`src/rtl/parity_check_pkg.sv`:
```
// rtl/parity_check_pkg.sv - shared encodings and parity helper for parity_check_seq
package parity_check_pkg;

    localparam logic [1:0] PAR_EVEN  = 2'b00;
    localparam logic [1:0] PAR_ODD   = 2'b01;
    localparam logic [1:0] PAR_MARK  = 2'b10;
    localparam logic [1:0] PAR_SPACE = 2'b11;

    localparam int MIN_DATA_LEN = 5;

    typedef enum logic [1:0] {
        ST_IDLE   = 2'b00,
        ST_DATA   = 2'b01,
        ST_PARITY = 2'b10,
        ST_DONE   = 2'b11
    } state_t;

    // acc is the XOR of all data bits received so far
    function automatic logic expected_parity(input logic [1:0] mode, input logic acc);
        logic exp_bit;
        case (mode)
            PAR_EVEN:  exp_bit = acc;
            PAR_ODD:   exp_bit = ~acc;
            PAR_MARK:  exp_bit = 1'b1;
            default:   exp_bit = 1'b0;
        endcase
        return exp_bit;
    endfunction

endpackage

```
`src/rtl/parity_check_seq_if.sv`:
```
// rtl/parity_check_seq_if.sv - serial bit stream from the Rx sampler into the parity checker
interface parity_check_seq_if;
    logic frame_start;
    logic bit_valid;
    logic sampled_bit;

    modport master (output frame_start, output bit_valid, output sampled_bit);
    modport slave  (input  frame_start, input  bit_valid, input  sampled_bit);
endinterface

```
`src/rtl/parity_err_counter.sv`:
```
// rtl/parity_err_counter.sv - saturating parity error counter with clear
module parity_err_counter #(
    parameter int CNT_W = 8
) (
    input  logic             clk,
    input  logic             rst,
    input  logic             inc,
    input  logic             clr,
    output logic [CNT_W-1:0] count
);

    // clear wins over a same-cycle increment
    always_ff @(posedge clk) begin
        if (rst || clr) begin
            count <= '0;
        end else if (inc && (count != {CNT_W{1'b1}})) begin
            count <= count + CNT_W'(1);
        end
    end

endmodule

```
`src/rtl/parity_check_seq.sv`:
```
// rtl/parity_check_seq.sv - bit-serial UART Rx data assembler and parity checker
// Optional error counter enabled by macro PARITY_ERR_CNT_EN.
module parity_check_seq
    import parity_check_pkg::*;
#(
    parameter int DATA_WIDTH = 8,
    parameter int LEN_W      = 4,
    parameter int CNT_W      = 8
) (
    input  logic                  clk,
    input  logic                  rst,
    parity_check_seq_if.slave     rx,
    input  logic [LEN_W-1:0]      data_len,
    input  logic                  par_chk_en,
    input  logic [1:0]            par_mode,
    input  logic                  err_cnt_clr,
    output logic [DATA_WIDTH-1:0] data_bits,
    output logic                  parity_done,
    output logic                  parity_error,
    output logic                  busy,
    output logic [CNT_W-1:0]      err_count
);

    localparam int IDX_W = $clog2(DATA_WIDTH);

    state_t           state;
    logic [LEN_W-1:0] cnt;
    logic [LEN_W-1:0] len_q;
    logic [LEN_W-1:0] len_clamped;
    logic             chk_q;
    logic [1:0]       mode_q;
    logic             acc;
    logic             start;
    logic             last_bit;
    logic             par_bad;
    logic             err_inc;

    always_comb begin
        len_clamped = data_len;
        if (data_len < LEN_W'(MIN_DATA_LEN)) begin
            len_clamped = LEN_W'(MIN_DATA_LEN);
        end else if (data_len > LEN_W'(DATA_WIDTH)) begin
            len_clamped = LEN_W'(DATA_WIDTH);
        end
    end

    // a frame_start seen in DONE is dropped; elsewhere it (re)starts a frame
    assign start    = rx.frame_start && (state != ST_DONE);
    assign last_bit = (cnt == len_q - LEN_W'(1));
    assign par_bad  = (rx.sampled_bit != expected_parity(mode_q, acc));
    assign err_inc  = (state == ST_PARITY) && rx.bit_valid && !rx.frame_start && par_bad;
    assign busy     = (state != ST_IDLE);

    always_ff @(posedge clk) begin
        if (rst) begin
            state        <= ST_IDLE;
            cnt          <= '0;
            len_q        <= LEN_W'(MIN_DATA_LEN);
            chk_q        <= 1'b0;
            mode_q       <= PAR_EVEN;
            acc          <= 1'b0;
            data_bits    <= '0;
            parity_done  <= 1'b0;
            parity_error <= 1'b0;
        end else begin
            parity_done <= 1'b0;
            if (start) begin
                len_q        <= len_clamped;
                chk_q        <= par_chk_en;
                mode_q       <= par_mode;
                cnt          <= '0;
                acc          <= 1'b0;
                data_bits    <= '0;
                parity_error <= 1'b0;
                state        <= ST_DATA;
            end else begin
                case (state)
                    ST_DATA: begin
                        if (rx.bit_valid) begin
                            data_bits[cnt[IDX_W-1:0]] <= rx.sampled_bit;
                            acc <= acc ^ rx.sampled_bit;
                            cnt <= cnt + LEN_W'(1);
                            if (last_bit) begin
                                state       <= chk_q ? ST_PARITY : ST_DONE;
                                parity_done <= !chk_q;
                            end
                        end
                    end
                    ST_PARITY: begin
                        if (rx.bit_valid) begin
                            parity_error <= par_bad;
                            parity_done  <= 1'b1;
                            state        <= ST_DONE;
                        end
                    end
                    ST_DONE: state <= ST_IDLE;
                    default: state <= ST_IDLE;
                endcase
            end
        end
    end

`ifdef PARITY_ERR_CNT_EN
    parity_err_counter #(.CNT_W(CNT_W)) u_err_counter (
        .clk   (clk),
        .rst   (rst),
        .inc   (err_inc),
        .clr   (err_cnt_clr),
        .count (err_count)
    );
`else
    logic unused_cnt_inputs;
    assign unused_cnt_inputs = err_cnt_clr ^ err_inc;
    assign err_count         = '0;
`endif

endmodule
```
`src/flat_wrapper.sv`:
```
// flat-port wrapper written by rule: the top's interface ports become plain ports
module parity_check_seq_flat import parity_check_pkg::*;
#(
    parameter int DATA_WIDTH = 8,
    parameter int LEN_W      = 4,
    parameter int CNT_W      = 8
)
  (clk, rst, data_len, par_chk_en, par_mode, err_cnt_clr, data_bits, parity_done, parity_error, busy, err_count, rx_frame_start, rx_bit_valid, rx_sampled_bit);
  parity_check_seq_if rx_i ();
  input  logic clk;
  input  logic rst;
  input  logic [LEN_W-1:0] data_len;
  input  logic par_chk_en;
  input  logic [1:0] par_mode;
  input  logic err_cnt_clr;
  output logic [DATA_WIDTH-1:0] data_bits;
  output logic parity_done;
  output logic parity_error;
  output logic busy;
  output logic [CNT_W-1:0] err_count;
  input wire logic [$bits(rx_i.frame_start)-1:0] rx_frame_start;
  input wire logic [$bits(rx_i.bit_valid)-1:0] rx_bit_valid;
  input wire logic [$bits(rx_i.sampled_bit)-1:0] rx_sampled_bit;
  assign rx_i.frame_start = rx_frame_start;
  assign rx_i.bit_valid = rx_bit_valid;
  assign rx_i.sampled_bit = rx_sampled_bit;
  parity_check_seq #(.DATA_WIDTH(DATA_WIDTH), .LEN_W(LEN_W), .CNT_W(CNT_W)) u_core (.clk(clk), .rst(rst), .rx(rx_i), .data_len(data_len), .par_chk_en(par_chk_en), .par_mode(par_mode), .err_cnt_clr(err_cnt_clr), .data_bits(data_bits), .parity_done(parity_done), .parity_error(parity_error), .busy(busy), .err_count(err_count));
endmodule
```
`config.mk`:
```
export PLATFORM = asap7
export DESIGN_NAME = parity_check_seq_flat
export DESIGN_NICKNAME = d
export VERILOG_FILES = /design/src/rtl/parity_check_pkg.sv /design/src/rtl/parity_check_seq_if.sv /design/src/rtl/parity_err_counter.sv /design/src/rtl/parity_check_seq.sv /design/src/flat_wrapper.sv
export SDC_FILE = /design/constraint.sdc
export NUM_CORES = 1
export LEC_CHECK = 0
export BUFFER_PORTS_ARGS = -buffer_cell BUFx2_ASAP7_75t_R
export CAP_MARGIN = 10
export CORE_MARGIN = 1.5
export CORE_UTILIZATION = 55
export CORNER = WC
export DETAILED_ROUTE_END_ITERATION = 10
export GPL_ROUTABILITY_DRIVEN = 0
export HOLD_SLACK_MARGIN = 2.0
export PLACE_DENSITY_LB_ADDON = 0.12
export SYNTH_ARGS = -nofsm -noshare
export SYNTH_HDL_FRONTEND = slang
export SYNTH_HIERARCHICAL = 1
export SYNTH_MINIMUM_KEEP_SIZE = 0
export SYNTH_SLANG_ARGS = --single-unit
```
`constraint.sdc`:
```
# times in ps, capacitances in fF
create_clock -name clk -period 610 [get_ports clk]
set_input_delay 61 -clock clk [delete_from_list [all_inputs] [get_ports clk]]
set_output_delay 61 -clock clk [all_outputs]
set_load 1 [all_outputs]
```
Word-level counts from Yosys, hierarchy flattened
Index checks and enable logic that the tools add are counted.
{ "totals": {"elab_cells": 57, "out_inout_bits": 19, "register_bits": 24, "in_bits": 13} }
{ "classes": {"n_lt_le_gt_ge": 4, "eq_ne": 13, "n_reduce_logical": 10, "n_addsub": 2, "n_mux": 16, "n_bitwise": 2} }
{ "ops": {"columns": ["operator", "count"], "rows": [
  ["$bwmux W8", 1],
  ["$mux W4", 2],
  ["$mux W1", 6],
  ["$mux W2", 3],
  ["$ne A2 B2 Y1 const B", 3],
  ["$ne A3 B2 Y1 const B", 2],
  ["$reduce_and A3 Y1", 2],
  ["$add A4 B1 Y4 const B", 1],
  ["$eq A2 B1 Y1 const B", 2],
  ["$eq A2 B2 Y1 const B", 2],
  ["$eq A4 B4 Y1", 1],
  ["$gt A4 B4 Y1 const B", 1],
  ["$lt A3 B4 Y1 const B", 1],
  ["$lt A4 B3 Y1 const B", 1],
  ["$pmux W2 S2", 1],
  ["$reduce_and A2 Y1", 2],
  ["$sub A4 B1 Y4 const B", 1],
  ["$demux W1 S3", 1],
  ["$ge A3 B1 Y1 const B", 1],
  ["$ne A3 B1 Y1 const B", 1],
  ["$pmux W1 S3", 1],
  ["$logic_and A1 B1 Y1", 2],
  ["$logic_not A2 Y1", 1],
  ["$ne A2 B1 Y1 const B", 1],
  ["7 further kinds", 7]
]} }

Depth between registers and ports, before layout
Gate-level depths: netlist (run 1).
{ "logic_depth": {"word_depth": 6, "depth_mapped": 7, "ltp_nobuf": 5} }

Least setup slack after synthesis (run 1)
OpenSTA, ideal clock, no wires.
{ "synth_path": {"kind": "register -> register", "start": "register u_core.state[1]", "end": "register u_core.data_bits[7]", "setup_ps": 26.9, "path_buffers": 2, "required_ps": 583.1, "path_stages_with_launch": 8, "period_less_slack_ps": 396.2, "arrival_time_ps": 369.3, "slack_ps": 213.8, "path_cell_list": "DFFHQNx1 -> INVx3 -> OR4x1 -> BUFx6f -> OR3x1 -> NAND2x1 -> OA211x2 -> BUFx6f"} }
{ "synth_via": {"elab_chain_cells": 3, "elab_cells_between_ends": 5, "cone_classes": "eq/ne: 2; reduce/logical: 3"} }
{ "synth_rtl": {"columns": ["item", "line", "text"], "rows": [
  ["start, declared", "parity_check_seq.sv:26", "state_t state;"],
  ["start signal, assigned", "parity_check_seq.sv:84", "state <= chk_q ? ST_PARITY : ST_DONE;"],
  ["$ne A2 B2 Y1", "parity_check_seq.sv:48", "assign start = rx.frame_start && (state != ST_DONE);"],
  ["$logic_and A1 B1 Y1", "parity_check_seq.sv:48", null],
  ["$reduce_or A2 Y1 (no line)", null, null],
  ["end signal, assigned by index", "parity_check_seq.sv:80", "data_bits[cnt[IDX_W-1:0]] <= rx.sampled_bit;"],
  ["end, declared", "parity_check_seq.sv:17", "output logic [DATA_WIDTH-1:0] data_bits,"]
]} }
Several ways; a longest one is shown, not always the timed one.
A chain may end at the register's enable or synchronous reset.

Worst setup path in the final report (run 1)
{ "layout_path": {"start": "register u_core.state[1]", "end": "register u_core.cnt[3]"} }
{ "layout_via": {"elab_chain_cells": 3, "elab_cells_between_ends": 5, "cone_classes": "eq/ne: 2; reduce/logical: 3"} }
{ "layout_rtl": {"columns": ["item", "line", "text"], "rows": [
  ["$ne A2 B2 Y1", "parity_check_seq.sv:48", null],
  ["$logic_and A1 B1 Y1", "parity_check_seq.sv:48", null],
  ["$reduce_or A2 Y1 (no line)", null, null],
  ["end signal, assigned", "parity_check_seq.sv:82", "cnt <= cnt + LEN_W'(1);"],
  ["end, declared", "parity_check_seq.sv:27", "logic [LEN_W-1:0] cnt;"]
]} }
Several ways; a longest one is shown, not always the timed one.

==> results of run 1 <==
[state kept, by name, summed over array words and instances, names as in the netlist]
signal	flops
u_core/state	2
u_core/len_q	4
u_core/cnt	4
u_core/acc	1
u_core/parity_done	1
u_core/chk_q	1
u_core/data_bits	8
u_core/mode_q	2
u_core/parity_error	1
[power by group]
part / switching (mW) / internal, mW / leakage [nW]
registers: 0.00120 / 0.0374 / 63.6
logic: 0.00413 / 0.00456 / 182
clock network: 0.0103 / 0.00400 / 2.83
total: 0.0156 / 0.0460 / 249
[worst paths after layout]
| kind | start | end |
|---|---|---|
| hold / removal | data_len[3] | u_core/len_q[0]$_SDFFE_PP1P_ |
| hold reg to reg | u_core/data_bits[0]$_SDFFE_PP0P_ | u_core/data_bits[0]$_SDFFE_PP0P_ |
| setup reg to reg | u_core/state[1]$_SDFFE_PP0P_ | u_core/cnt[3]$_SDFFE_PP0P_ |
| setup / recovery | u_core/state[1]$_SDFFE_PP0P_ | u_core/cnt[3]$_SDFFE_PP0P_ |
[routing by layer]
layer / up-vias / part of all wire, % / GRT usage (%)
M1: 505 / - / -
M2: 605 / 40 / 9.73
M7: - / 0 / 0
M3: 62 / 47 / 9.16
M6: 0 / 0 / 0
M5: 0 / 5.3 / 2.06
M4: 18 / 8.1 / 1.80
[cells in the final DEF (no fill, tap or decap), drive strengths merged]
| cell type | count |
|---|---|
| NAND2 | 14 |
| TIELO | 8 |
| INV | 19 |
| BUF | 26 |
| OA21 | 8 |
| AND2 | 6 |
| AND3 | 12 |
| OR2 | 1 |
| AND4 | 1 |
| XOR2 | 5 |
| OAI21 | 5 |
| AOI21 | 2 |
| AO21 | 5 |
| DFFHQN | 24 |
| XNOR2 | 2 |
| NOR3 | 1 |
| NOR2 | 3 |
| AO22 | 1 |
| OA211 | 10 |
| OR4 | 4 |
| OR3 | 8 |
[kinds of logic after synthesis]
logic type	synth area share [%]
and+or+nand+nor	24.0
other	0.232
buffers and inverters	14.6
DFF	37.2
xor gates and xnor gates	6.04
AOI/OAI and AO/OA	17.9
[timing repair]
action | 4_1_cts | 5_1_grt
gates resized for setup | 0 | 0
endpoints found under the hold margin | 1 | 0
endpoints found under the setup margin | 0 | 0
setup buffers | 0 | 0
hold buffers | 1 | 0
[through the flow]
stage / area, um^2 / hold WS [ps] / util (%) / setup slack, ps
after CTS: 20.4 / 21.2 / 61.6 / 186
final: 20.4 / 21.7 / 61.6 / 185
after detailed placement: 20.1 / 90.5 / 60.7 / 197
after floorplan: 19.1 / 55.9 / - / 214
after global routing: 20.4 / 18.5 / 61.6 / 171
after global placement: 20.1 / 90.7 / 60.7 / 199
[worst max-delay path, stage by stage, from the launching register on]
cell and delay, ps:
DFFHQNx1 126, INVx3 28, OR4x1 92, OR3x1 72
XOR2x2 58, AND2x2 28
[cell type report]
class | instances | area, um^2 | share of cell area [%]
tie cells | 8 | 0.350 | 1.72
repair buffers | 23 | 1.68 | 8.24
well taps | 42 | 1.22 | 6.02
clock buffers | 3 | 0.219 | 1.07
inverters | 19 | 0.860 | 4.23
flip-flops and latches | 24 | 7.00 | 34.4
multi-input cells | 88 | 9.03 | 44.3
==> reports/results.tsv, run 1 <==
metric	value	unit
outcome	finished clean	
Hold Violations, Final	0	
share of layout cells above drive strength 1	35.2	%
Final TNS setup	0	ps
fin crit share	69.7	%
synth top area cells	DFFHQNx1 37%, BUFx2 7.0%, NAND2x1 6.5%	
top-area cell type share of the netlist area	37.2	%
synthesis-to-finish area growth	8.13	%
CTS root buf	BUFx2	
Yosys cell types	26	
GRT Total Usage	4.66	%
Initial Util	56.9	%
CTS Buf Count	3	
Max FO, Critical Path	8	
core footprint	33.1	um^2
Netlist Area Pre-Place	18.8	um^2
grt total ovfl	0	
Vias	1190	
PortBufs	22	
DR WL M3	132	um
row count	21	
Die X	8.85	um
CTS max path bufs	2	
CTS tree	done	
R2R setup slack	185	ps
startpoint type of the worst setup path	flop	
Post-synth top cells	24 x DFFHQNx1, 18 x BUFx2, 18 x INVx1	
final setup vio count	0	
fin. max-slew vios	0	
Worst-path clk slew	60	ps
clock sink count	24	
# nets final	180	
fmax	2350	MHz
post-synth top area cell	DFFHQNx1	
post-DR vias/cell	5.75	
Boundary Pins	32	
Critical Path RT	662	ps
Worst EP arrival	477	ps
Tightest Pin Transition	123	ps
Mapped Cells	155	
Finished Layout Cells	207	
global-route wire length before repair	483	um
minimum clock period	425	ps
die area	78.3	um^2
fillcell total	212	
Avg WL per Cell	1.37	um
H-Tree Level Count	1	
unrepaired setup endpoints after global routing	no	
Worst Setup Path Type	reg2reg	
maximum number of pins on one net before global-route repair	17	
Leak	249	nW
Final Power	0.0618	mW
Max Cap Viol	0	
IR drop worst, VDD	1.95	mV
wire length on M2	112	um
1st-iter DRT viols	34	
Power Dens Cells	3040	nW/um^2
DRT Pass-1 Iters	2	
kind of end point of the critical path	flop	
DRC	0	
Reg2Reg Depth	5	
skew final	6.89	ps
Top FF cell, synth	DFFHQNx1	
vias in the first global route	1175	
Ys Warns	33	
Worst Hold Depth	3	
Mean Syn Cell Area	0.121	um^2
Seq/Total Area, Yosys	37.2	%
ys async rst share	0	%
relative slew slack	61.6	%
Routed WL	283	um
Clk Latency, worst-skew pair	71	ps
dpl cells	203	
half-perimeter wire length after placement	228	um
Chip Height	8.85	um
ANT cells	0	
most frequent cell after synthesis	DFFHQNx1	
Seq cells post-synth	24	
Hold Crit Class	in2reg	
final antenna-violating net count	0	
M4 WL	23	um
No activity file was read; power rests on OpenSTA's default activity.
==> run 2, diff against run 1 <==
--- a/config.mk
+++ b/config.mk
@@ -8,7 +8,7 @@
 export BUFFER_PORTS_ARGS = -buffer_cell BUFx2_ASAP7_75t_R
 export CAP_MARGIN = 10
 export CORE_MARGIN = 1.5
-export CORE_UTILIZATION = 55
+export CORE_UTILIZATION = 49
 export CORNER = WC
 export DETAILED_ROUTE_END_ITERATION = 10
 export GPL_ROUTABILITY_DRIVEN = 0
==> constraint.sdc (replaced) <==
# times in ps, capacitances in fF
create_clock -name clk -period 350 [get_ports clk]
set_input_delay 35 -clock clk [delete_from_list [all_inputs] [get_ports clk]]
set_output_delay 35 -clock clk [all_outputs]
set_load 1 [all_outputs]
==> reports/results.tsv, run 2 (same netlist as run 1, synthesis figures left out) <==
metric	value	unit
Max Cap Viol	0	
post-layout instance area	22.1	um^2
fin crit share	101	%
Die X	9.20	um
startpoint type of the worst setup path	flop	
Chip Height	9.20	um
Reg area	7.00	um^2
Leak	282	nW
GRT Total Usage	4.56	%
Routed WL	312	um
PortBufs	22	
global-route wire length before repair	525	um
core footprint	36.6	um^2
Worst Hold Depth	4	
final antenna-violating net count	0	
Max FO, Critical Path	4	
Worst-path clk slew	64	ps
minimum clock period	355	ps
relative slew slack	77.2	%
CTS tree	done	
CTS Buf Count	3	
Clk Latency, worst-skew pair	73	ps
Initial Util	51.5	%
CTS max path bufs	2	
ANT cells	0	
Max stage delay cell, worst path	DFFHQNx1	
R2R setup slack	-5	ps
Hold Violations, Final	0	
commonest cells after routing, fill and taps aside	45 x BUFx2, 24 x DFFHQNx1, 17 x INVx1	
synthesis-to-finish area growth	17.6	%
Avg WL per Cell	1.36	um
Vias	1286	
Power Dens Cells	5220	nW/um^2
placed inst area	20.8	um^2
kind of end point of the critical path	flop	
crit-path cells	XOR2x2 > AND3x1 > OA211x2 > AND4x1 > OA21x2	
outcome	finished with violations	
DP Worst Slack	4.96	ps
Final Power	0.115	mW
final worst setup slack	-4.61	ps
top flop regs	u_core/data_bits: 8 flops, u_core/cnt: 4 flops, u_core/len_q: 4 flops	
maximum number of pins on one net before global-route repair	17	
CP max stage delay	109	ps
die area	84.6	um^2
Worst EP arrival	410	ps
H-Tree Level Count	1	
clock sink count	24	
skew final	6.25	ps
fmax	2820	MHz
grt total ovfl	0	
max reg flops	8	
unrepaired setup endpoints after global routing	yes	
share of layout cells above drive strength 1	43.0	%
WHS	4.84	ps
DRT Pass-1 Iters	2	
Reg2Reg Depth	5	
post-DR vias/cell	5.59	
final setup vio count	1	
Hold Crit Class	in2reg	
Boundary Pins	32	
half-perimeter wire length after placement	248	um
largest register by flop count	u_core/data_bits	
fin. max-slew vios	0	
Final TNS setup	-4.61	ps
Worst Setup Path Type	reg2reg	
1st-iter DRT viols	48	
# nets final	200	
DRC	0	
area of the multi-input gates	9.08	um^2
fillcell total	205	
row count	22	
CTS root buf	BUFx2	
IR drop worst, VDD	2.04	mV
Tightest Pin Transition	73.0	ps
vias in the first global route	1238	
commonest non-fill, non-tap cell in the layout	BUFx2	
Critical Path RT	405	ps
failing checks	negative setup slack	
==> run 2: cell types whose count changed in the layout (fill, tap and decap cells not counted) <==
cell	before	now
BUFx2	26	45
AND2x2	6	5
INVx2	0	1
INVx1	18	17
BUFx4f	0	1
AND2x4	0	1
BUFx6f	0	1
==> run 2: path summary, 6_finish.rpt <==
kind                                     from                               end
max              u_core/len_q[1]$_SDFFE_PP0P_     u_core/parity_done$_SDFF_PP0_
max reg2reg      u_core/len_q[1]$_SDFFE_PP0P_     u_core/parity_done$_SDFF_PP0_
min reg2reg  u_core/data_bits[0]$_SDFFE_PP0P_  u_core/data_bits[0]$_SDFFE_PP0P_
min                               data_len[0]      u_core/len_q[0]$_SDFFE_PP1P_
==> run 2: layout make-up <==
| type | count | share of cell area [%] |
|---|---|---|
| clock buffers | 4 | 1.52 |
| inverters | 19 | 3.95 |
| multi-input cells | 88 | 41.0 |
| flip-flops and latches | 24 | 31.6 |
| well taps | 44 | 5.80 |
| tie cells | 8 | 1.58 |
| repair buffers | 43 | 14.5 |
==> run 2: worst max-delay path, delay by kind of cell, from the launching register on <==
family          cells  cell delay [ps]
flops               1              109
simple gates        2               86
compound gates      2               78
xor+xnor            1               64
==> run 2: where the power goes <==
group	switching [mW]	internal, mW
sequential	0.00139	0.0653
combinational	0.00848	0.00954
clock	0.0195	0.0110
total	0.0293	0.0858
==> run 2: stage by stage <==
stage          util, %  instances
3_5_place_dp      56.8        213
3_3_place_gp      56.8        213
6_report          60.5        230
5_1_grt           60.5        230
4_1_cts           59.1        224
2_1_floorplan        -        162
==> run 2: per-layer routing <==
metal	up-vias	track usage (%)	routed length (um)
M7	-	0	0
M5	0	1.71	13
M6	0	0	0
M1	546	-	-
M4	14	2.08	25
M2	673	9.91	128
M3	53	8.59	145
==> run 2: what timing repair did <==
action                                  in CTS  in global routing
endpoints found under the setup margin       4                  9
pin swaps                                    3                  6
gates cloned                                 0                  0
hold buffers                                 6                  0
setup buffers                                1                  6
endpoints found under the hold margin        7                  0
gates resized for setup                      0                  2
